[config.mk]
export PLATFORM = ihp-sg13g2
export DESIGN_NAME = seven_seg_scanner
export DESIGN_NICKNAME = d
export VERILOG_FILES = /design/src/rtl/seven_seg_scanner.sv
export SDC_FILE = /design/constraint.sdc
export NUM_CORES = 1
export LEC_CHECK = 0
export BUFFER_PORTS_ARGS = -buffer_cell sg13g2_buf_2
export CORE_MARGIN = 35
export CORE_UTILIZATION = 57
export CTS_CLUSTER_DIAMETER = 100
export DETAILED_ROUTE_END_ITERATION = 7
export PLACE_DENSITY = 0.91
export SYNTH_ARGS = -nofsm -noshare
export SYNTH_HDL_FRONTEND = slang
export SYNTH_SLANG_ARGS = --single-unit
[constraint.sdc]
create_clock -name clk -period 1.7 [get_ports clk]
set_input_delay 0.085 -clock clk [delete_from_list [all_inputs] [get_ports clk]]
set_output_delay 0.085 -clock clk [all_outputs]
set_load 0.02 [all_outputs]
[src/rtl/seven_seg_scanner.sv]
// Time-multiplexed driver for DIGITS active-low common-anode seven-segment digits.
// New words are committed only at frame boundaries. Defining SEVEN_SEG_LEADING_ZERO_BLANK_EN blanks leading zero digits.
module seven_seg_scanner #(
    parameter int DIGITS      = 4,
    parameter int REFRESH_DIV = 50000
) (
    input  logic                  clk,
    input  logic                  rst_n,
    input  logic                  load,
    input  logic [4*DIGITS-1:0]   data_in,
    output logic                  ready,
    output logic                  ack,
    output logic [6:0]            seg_out,
    output logic [DIGITS-1:0]     an
);

    localparam int CW = (REFRESH_DIV > 1) ? $clog2(REFRESH_DIV) : 1;
    localparam int IW = (DIGITS > 1) ? $clog2(DIGITS) : 1;
    localparam logic [CW-1:0] CNT_LAST = CW'(REFRESH_DIV - 1);
    localparam logic [IW-1:0] IDX_LAST = IW'(DIGITS - 1);

    logic [CW-1:0]          cnt;
    logic [IW-1:0]          idx;
    logic [4*DIGITS-1:0]    display;
    logic [4*DIGITS-1:0]    buffer;
    logic                   pending;

    logic                   frame_end_p0;
    logic [3:0]             nib_p0;
    logic                   blank_p0;

    function automatic logic [6:0] hex_to_seg(input logic [3:0] nib);
        logic [6:0] s;
        case (nib)
            4'h0: s = 7'h40;
            4'h1: s = 7'h79;
            4'h2: s = 7'h24;
            4'h3: s = 7'h30;
            4'h4: s = 7'h19;
            4'h5: s = 7'h12;
            4'h6: s = 7'h02;
            4'h7: s = 7'h78;
            4'h8: s = 7'h00;
            4'h9: s = 7'h10;
            4'hA: s = 7'h08;
            4'hB: s = 7'h03;
            4'hC: s = 7'h46;
            4'hD: s = 7'h21;
            4'hE: s = 7'h06;
            default: s = 7'h0E;
        endcase
        return s;
    endfunction

    // Stage 0: pick the nibble for the current digit from the committed word.
    assign frame_end_p0 = (cnt == CNT_LAST) && (idx == IDX_LAST);
    assign nib_p0       = display[{idx, 2'b00} +: 4];

`ifdef SEVEN_SEG_LEADING_ZERO_BLANK_EN
    logic [4*DIGITS-1:0] upper_p0;
    // A digit is a leading zero when it and every digit above it are zero.
    assign upper_p0 = display >> {idx, 2'b00};
    assign blank_p0 = (idx != '0) && (upper_p0 == '0);
`else
    assign blank_p0 = 1'b0;
`endif

    // Stage 1: registered scan state, handshake and pin outputs.
    always_ff @(posedge clk or negedge rst_n) begin
        if (!rst_n) begin
            cnt     <= '0;
            idx     <= '0;
            display <= '0;
            buffer  <= '0;
            pending <= 1'b0;
            ready   <= 1'b1;
            ack     <= 1'b0;
            seg_out <= 7'h7F;
            an      <= '1;
        end else begin
            if (cnt == CNT_LAST) begin
                cnt <= '0;
                idx <= (idx == IDX_LAST) ? '0 : idx + 1'b1;
            end else begin
                cnt <= cnt + 1'b1;
            end

            ack <= frame_end_p0 && pending;
            // pending and ready are complementary, so a commit and an accepted load never coincide.
            if (frame_end_p0 && pending) begin
                display <= buffer;
                pending <= 1'b0;
                ready   <= 1'b1;
            end else if (load && ready) begin
                buffer  <= data_in;
                pending <= 1'b1;
                ready   <= 1'b0;
            end

            an      <= ~(DIGITS'(1) << idx);
            seg_out <= blank_p0 ? 7'h7F : hex_to_seg(nib_p0);
        end
    end

endmodule
### After elaboration in Yosys (flattened, before gate mapping)

Memories as Yosys holds them, arrays and structs flattened. A register that Yosys moved wholly into a read port is not among the register bits.
Cells that the tools add are included.

| word-level totals | value |
|---|---|
| bits in registers | 57 |
| ROM bits | 112 |
| input port bits | 19 |
| output and inout port bits | 13 |
| word-level logic and storage cells | 29 |
| memories | 1 |

Memories:

| memory | depth | bits a word | rd ports | clocked after Yosys merged registers in | wr ports | RTL line | source |
|---|---|---|---|---|---|---|---|
| (no name shown) | 16 | 7 | 1 | 1 | 0 | 34 | `case (nib)` |

| cells by class | value |
|---|---|
| add/subtract/negate cells | 2 |
| equality and inequality tests | 2 |
| shift operators | 2 |
| mux-type cells | 6 |
| bitwise logic cells | 2 |
| reduce and logical (&&, ||, !) cells | 6 |

Operators with widths:

| kind | count |
|---|---|
| $add 16x1->16 const B | 1 |
| $eq 16x16->1 const B | 1 |
| $mux 16 | 1 |
| $shiftx 16x5->4 | 1 |
| $mux 1 | 4 |
| $not 4->4 | 1 |
| $shl 1x2->4 const A | 1 |
| $logic_and 1x1->1 | 3 |
| $add 2x1->2 const B | 1 |
| $eq 2x2->1 const B | 1 |
| $mux 2 | 1 |
| $reduce_and 2->1 | 1 |
| $reduce_bool 2->1 | 1 |
| $logic_not 1->1 | 1 |
| $not 1->1 | 1 |

### Longest topological paths before layout

Gate-level depths: netlist of the first run.

| depth | value |
|---|---|
| depth after elaboration | 5 |
| gate-level depth with buffers | 9 |

### Worst setup path after synthesis of the first run

Ideal clock, no wire load.

| path | value |
|---|---|
| path type | register -> register |
| start | register cnt[1] |
| end | register buffer[0] |
| library setup time | 0.117 ns |
| data arrival time | 1.117 ns |
| setup slack | 0.466 ns |
| cell stages (with the launch flop) | 10 |
| path buffers | 4 |
| cell sequence | dfrbpq_1 > nand4_1 > buf_2 > nor4_2 > nand3_1 > buf_4 > nor2b_1 > buf_8 > buf_16 > mux2_1 |

| between the ends | value |
|---|---|
| longest elaborated chain between the ends | 5 |

Ends and longest elaborated chain:

| element | RTL line | source |
|---|---|---|
| start, declared | 22 | `logic [CW-1:0] cnt;` |
| start signal, assigned | 85 | `cnt <= cnt + 1'b1;` |
| $eq 16x16->1 | 56 | `assign frame_end_p0 = (cnt == CNT_LAST) && (idx == IDX_LAST);` |
| $logic_and 1x1->1 | 56 |  |
| $logic_and 1x1->1 | 90 | `if (frame_end_p0 && pending) begin` |
| $not 1->1 (no line) | - |  |
| $reduce_and 2->1 (no line) | - |  |
| end signal, assigned | 95 | `buffer <= data_in;` |
| end, declared | 25 | `logic [4*DIGITS-1:0] buffer;` |

No other way between the ends.
A chain may end at the register's enable or synchronous reset.

### Worst setup path in the final report of the first run

| path | value |
|---|---|
| start | register cnt[12] |
| end | register display[6] |

| between the ends | value |
|---|---|
| longest elaborated chain between the ends | 3 |

Ends and longest elaborated chain:

| element | RTL line | source |
|---|---|---|
| $eq 16x16->1 | 56 |  |
| $logic_and 1x1->1 | 56 |  |
| $logic_and 1x1->1 | 90 |  |
| end signal, assigned | 91 | `display <= buffer;` |
| end, declared | 24 | `logic [4*DIGITS-1:0] display;` |

No other way between the ends.

==> impl_metrics.json, run 1 <==
{
  "skew_ns": 0.00399,
  "slew_headroom_pct": 83.8,
  "violations": "max-fanout violations",
  "crit_type": "reg -> reg",
  "hold_buffers": 17,
  "yosys-top-cells-area": "dfrbpq_1 (63%), mux2_1 (12%), mux4_1 (3.1%), xnor2_1 (2.9%), inv_1 (2.2%)",
  "gp_congestion": 0.505,
  "initial_utilization_pct": 59.0,
  "cts_setup_buffers": 0,
  "vdd.ir_drop.worst_mv": 2.69,
  "cts_tree": "built",
  "dpl.hpwl_mm": 5.70,
  "final_common_cell": "dfrbpq_1",
  "area_delta_synth_final_pct": 19.3,
  "htreeDepth": 4,
  "fill_cells": 335,
  "cts_sinks": 64,
  "max_freq_mhz": 646,
  "grt_use_total_pct": 4.20,
  "die_w_um": 164,
  "synth_fp_nets": 236,
  "synthCells": 217,
  "fp.dieH_um": 164,
  "synthesis.area_um2": 4990,
  "n_tap_cell": 0,
  "routed_wl_mm": 7.93,
  "hp-class": "reg -> reg",
  "critPathRequiredTime_ns": 1.91,
  "antenna_found_initial": 0,
  "grt_pass1_vias": 1809,
  "synth_seq_cells": 64,
  "cp-start-kind": "flip-flop",
  "cts_buffers": 17,
  "num_io_pins": 32,
  "status": "complete, but fails checks",
  "drt_iter0_markers": 101,
  "ff_latch_area_um2": 3140,
  "tns_ns": 0,
  "path_max_fanout": 8,
  "syn_avg_cell_area_um2": 23.0,
  "drt-pass1-iter-count": 4,
  "end_kind": "flip-flop",
  "max-clock-path-buffers": 2,
  "grt-ovfl-total": 0,
  "p_per_area_nw_per_um2": 529,
  "final_net_count": 313,
  "post_cts_resized": 0,
  "drive_gt1_share_pct": 16.8,
  "cts-root-buf": "buf_4",
  "wl_per_cell_um": 27.1,
  "num_rows": 24,
  "setup_viol": 0,
  "hold_violations": 0,
  "layout_common_cells": "dfrbpq_1 (64), mux2_1 (32), buf_2 (31), inv_1 (20)",
  "fin_util_pct": 70.4,
  "grt_max_degree": 17,
  "viasPerCell": 5.98,
  "synth_top_area_share_pct": 62.9,
  "insertion_delay_ns": 0.33,
  "synth_largest_area_cell": "dfrbpq_1",
  "reg2reg_slack_ns": 0.15,
  "drv_fanout": 1,
  "clk_pin_slew_ns": 0.03,
  "antenna_left": 0,
  "maxSlewViolCount": 0,
  "grt_pass1_wl_mm": 12.1,
  "synth_ff_type": "dfrbpq_1",
  "core_area_um2": 8450,
  "maxCapViolCount": 0,
  "ys_seq_area_share_pct": 62.9,
  "cp.arrival_ns": 1.75,
  "diodes": 0,
  "ys.warnings.count": 1,
  "worst_pin_slew_ns": 0.406,
  "p_leak_uw": 0.204,
  "vias": 1747,
  "min_period_ns": 1.55,
  "min_period_over_period_pct": 91.1,
  "io_buffers": 31,
  "drc": 0,
  "rsz0062_at_grt": "no",
  "multi_input_area_um2": 1610,
  "synth.distinct_cells": 27,
  "design.die.area_um2": 26700
}
worst max-delay path, cell delays in order (launching register included):
cell	delay, ns
dfrbpq_1	0.22
or2_1	0.13
nor4_1	0.22
nand3_1	0.15
buf_1	0.16
buf_1	0.15
buf_1	0.20
mux2_1	0.19
power breakdown:
| part | internal (µW) | total [µW] | switching, µW |
|---|---|---|---|
| combinational | 35.6 | 63.1 | 27.5 |
| clock | 707 | 1090 | 383 |
| sequential | 2000 | 2000 | 0 |
| total | 2740 | 3150 | 410 |
through the flow:
step,setup slack [ns],total power (µW),area (µm²),cells,hold WS (ns)
after floorplan,0.466,2020,4990,217,0.182
after global placement,0.291,2050,5260,257,0.261
after detailed placement,0.168,2050,5260,257,0.269
after CTS,0.157,3160,5930,291,0.00154
after global routing,0.0321,3230,5950,292,0.287
final,0.151,3150,5950,292,0.287
layer usage:
metal / track usage, % / wire (µm) / share of wire (%) / vias up
Metal1: - / - / - / 931
Metal2: 10.7 / 4340 / 55 / 789
Metal3: 6.58 / 3460 / 44 / 25
Metal4: 0 / 118 / 1.5 / 2
Metal5: 0 / 1 / 0.013 / -
area by class of cell:
class	instances	share of cell area (%)
flip-flops and latches	64	52.7
repair buffers	67	11.9
clock buffers	17	6.59
inverters	20	1.83
multi-input cells	124	27.0
registers in the layout (all words and copies together) (netlist names):
register	cells
ack	1
display	16
idx	2
buffer	16
an	4
ready	1
seg_out	7
pending	1
cnt	16
worst paths after layout:
| check | startpoint | depth (start not counted) | endpoint |
|---|---|---|---|
| max | cnt[12]$_DFF_PN0_ | 7 | display[6]$_DFFE_PN0P_ |
| min | idx[0]$_DFFE_PN0P_ | 1 | an[0]$_DFF_PN1_ |
| max reg2reg | cnt[12]$_DFF_PN0_ | 7 | display[6]$_DFFE_PN0P_ |
| min reg2reg | idx[0]$_DFFE_PN0P_ | 1 | an[0]$_DFF_PN1_ |
| max in group asynchronous | rst_n | 4 | ready$_DFFE_PN1P_ |
| min in group asynchronous | rst_n | 2 | an[3]$_DFF_PN1_ |
cells by family (layout without fill, tap and decap cells):
group | Yosys count | in the layout | share of synthesized area (%)
compound gates | 10 | 10 | 2.00
xor+xnor | 17 | 17 | 4.95
buf+inv | 29 | 104 | 4.88
flops | 64 | 64 | 62.9
mux | 36 | 36 | 14.7
simple gates | 61 | 61 | 10.6
Yosys cell counts (7+ instances only):
cell type,n
dfrbpq_1,64
mux2_1,32
inv_1,20
nand2_1,15
nor2_1,13
xnor2_1,10
nor3_1,8
a21oi_1,7
xor2_1,7
(Power assumes the default switching activity.)
==> inputs of run 2 (changes only) <==
==> constraint.sdc (replaced) <==
create_clock -name clk -period 1.49 [get_ports clk]
set_input_delay 0.0745 -clock clk [delete_from_list [all_inputs] [get_ports clk]]
set_output_delay 0.0745 -clock clk [all_outputs]
set_load 0.02 [all_outputs]
==> run 2 against run 1 <==
Against the previous run:
- the run still ends with max-fanout violations unresolved
- combinational power grew 14%
- utilization grew 0.45 points
- count of clock-buffer cells in the layout is the same
- cell count grew 1.7%
- worst hold slack lost 0.13 ns
- clock skew is essentially flat
- flip-flop and latch count is the same
==> impl_metrics.json, run 2 (synthesis gave the netlist of run 1 again) <==
{
  "tns_ns": 0,
  "area_delta_synth_final_pct": 20.1,
  "design.die.area_um2": 26700,
  "drt-pass1-iter-count": 4,
  "hp-class": "in -> async",
  "grt_pass1_vias": 1841,
  "max_freq_mhz": 723,
  "viasPerCell": 5.89,
  "end_kind": "flip-flop",
  "cts_sinks": 64,
  "drt_iter0_markers": 82,
  "die_w_um": 164,
  "crit_start": "cnt[12]$_DFF_PN0_",
  "status": "complete, but fails checks",
  "core_area_um2": 8450,
  "p_leak_uw": 0.203,
  "layout_setup_ws_ns": 0.106,
  "num_rows": 24,
  "io_buffers": 31,
  "rsz0062_at_grt": "no",
  "htreeDepth": 4,
  "cts_buffers": 17,
  "cts-root-buf": "buf_4",
  "antenna_left": 0,
  "insertion_delay_ns": 0.33,
  "min_period_over_period_pct": 92.9,
  "slowest_stage": "dfrbpq_1",
  "drv_fanout": 1,
  "path_max_fanout": 8,
  "num_io_pins": 32,
  "initial_utilization_pct": 59.0,
  "routed_wl_mm": 7.76,
  "maxSlewViolCount": 0,
  "dpl.hpwl_mm": 5.51,
  "cp-endpoint": "display[7]$_DFFE_PN0P_",
  "antenna_found_initial": 0,
  "critPathRequiredTime_ns": 1.70,
  "p_per_area_nw_per_um2": 600,
  "slew_headroom_pct": 87.4,
  "reg2reg_slack_ns": 0.11,
  "vdd.ir_drop.worst_mv": 4.67,
  "violations": "max-fanout violations",
  "cp.arrival_ns": 1.59,
  "final_common_cell": "dfrbpq_1",
  "grt_max_degree": 17,
  "cp_common_cell": "buf_1",
  "path_cells": "or2_1 > nor4_1 > nand3_1 > buf_1 > buf_1 > mux2_1",
  "hold_violations": 0,
  "final_net_count": 318,
  "grt_use_total_pct": 4.23,
  "skew_ns": 0.00435,
  "reg2reg_to": "display[7]$_DFFE_PN0P_",
  "grt_pass1_wl_mm": 12.2,
  "layout_common_cells": "dfrbpq_1 (64), buf_2 (33), mux2_1 (32), buf_1 (21), inv_1 (20)",
  "drc": 0,
  "drive_gt1_share_pct": 17.5,
  "maxCapViolCount": 0,
  "fp.dieH_um": 164,
  "gp_congestion": 0.506,
  "cts_tree": "built",
  "clk_pin_slew_ns": 0.03,
  "hold_ws_ns": 0.155,
  "cp-start-kind": "flip-flop",
  "setup_viol": 0,
  "dp_worst_setup_slack_ns": 0.100,
  "vias": 1748,
  "largest_registers": "buffer: 16 flops, cnt: 16 flops, display: 16 flops",
  "reg2reg_from": "cnt[12]$_DFF_PN0_",
  "min_period_ns": 1.38,
  "worst_pin_slew_ns": 0.317,
  "grt-ovfl-total": 0,
  "max-clock-path-buffers": 2,
  "diodes": 0,
  "n_tap_cell": 0,
  "p_total_uw": 3590,
  "fill_cells": 332,
  "max_stage_delay_ns": 0.22,
  "wl_per_cell_um": 26.1,
  "crit_type": "reg -> reg",
  "reg2regPathDepth": 6
}
run 2: power by group:
part	total, µW	switching, µW	internal (µW)
clock	1240	436	806
combinational	72.1	31.7	40.4
sequential	2280	0	2280
total	3590	468	3120
run 2: worst min path at each step:
stage / to / startpoint
finish: an[3]$_DFF_PN1_ / rst_n
global route: an[3]$_DFF_PN1_ / rst_n
CTS: an[3]$_DFF_PN1_ / rst_n
detailed placement: ready$_DFFE_PN1P_ / load
global placement: ready$_DFFE_PN1P_ / load
floorplan: ack$_DFF_PN0_ / rst_n
run 2: per-stage QoR:
stage	instance area, µm²	utilization (%)	instances
6_report	5990	70.9	297
5_1_grt	5990	70.9	297
4_1_cts	5970	70.7	295
3_5_place_dp	5300	62.8	261
3_3_place_gp	5300	62.8	261
2_1_floorplan	4990	-	217
run 2: final cells by class:
class                           count  area (µm²)  share of cell area [%]
Clock buffer                       17         392                    6.55
Inverter                           20         109                    1.82
Multi-Input combinational cell    124        1610                    26.8
Sequential cell                    64        3140                    52.4
Timing Repair Buffer               72         744                    12.4
run 2: what timing repair did:
action	4_1_cts	5_1_grt
resized for setup	0	0
hold buffers	17	0
hold endpoints to repair	18	0
setup buffers	0	2
endpoints found under the setup margin	0	8
run 2: routing by layer:
layer	GRT usage, %	vias to the layer above	part of all wire (%)	wire length [µm]
Metal1	-	940	-	-
Metal2	10.5	770	52	4030
Metal3	6.80	38	45	3490
Metal4	0	0	3.1	238
Metal5	0	-	0	0
run 2: critical path: cells and delay by family, from the launching register on:
family        cells  cell delay (ns)
buf+inv           2             0.37
flops             1             0.22
mux               1             0.17
simple gates      3             0.50
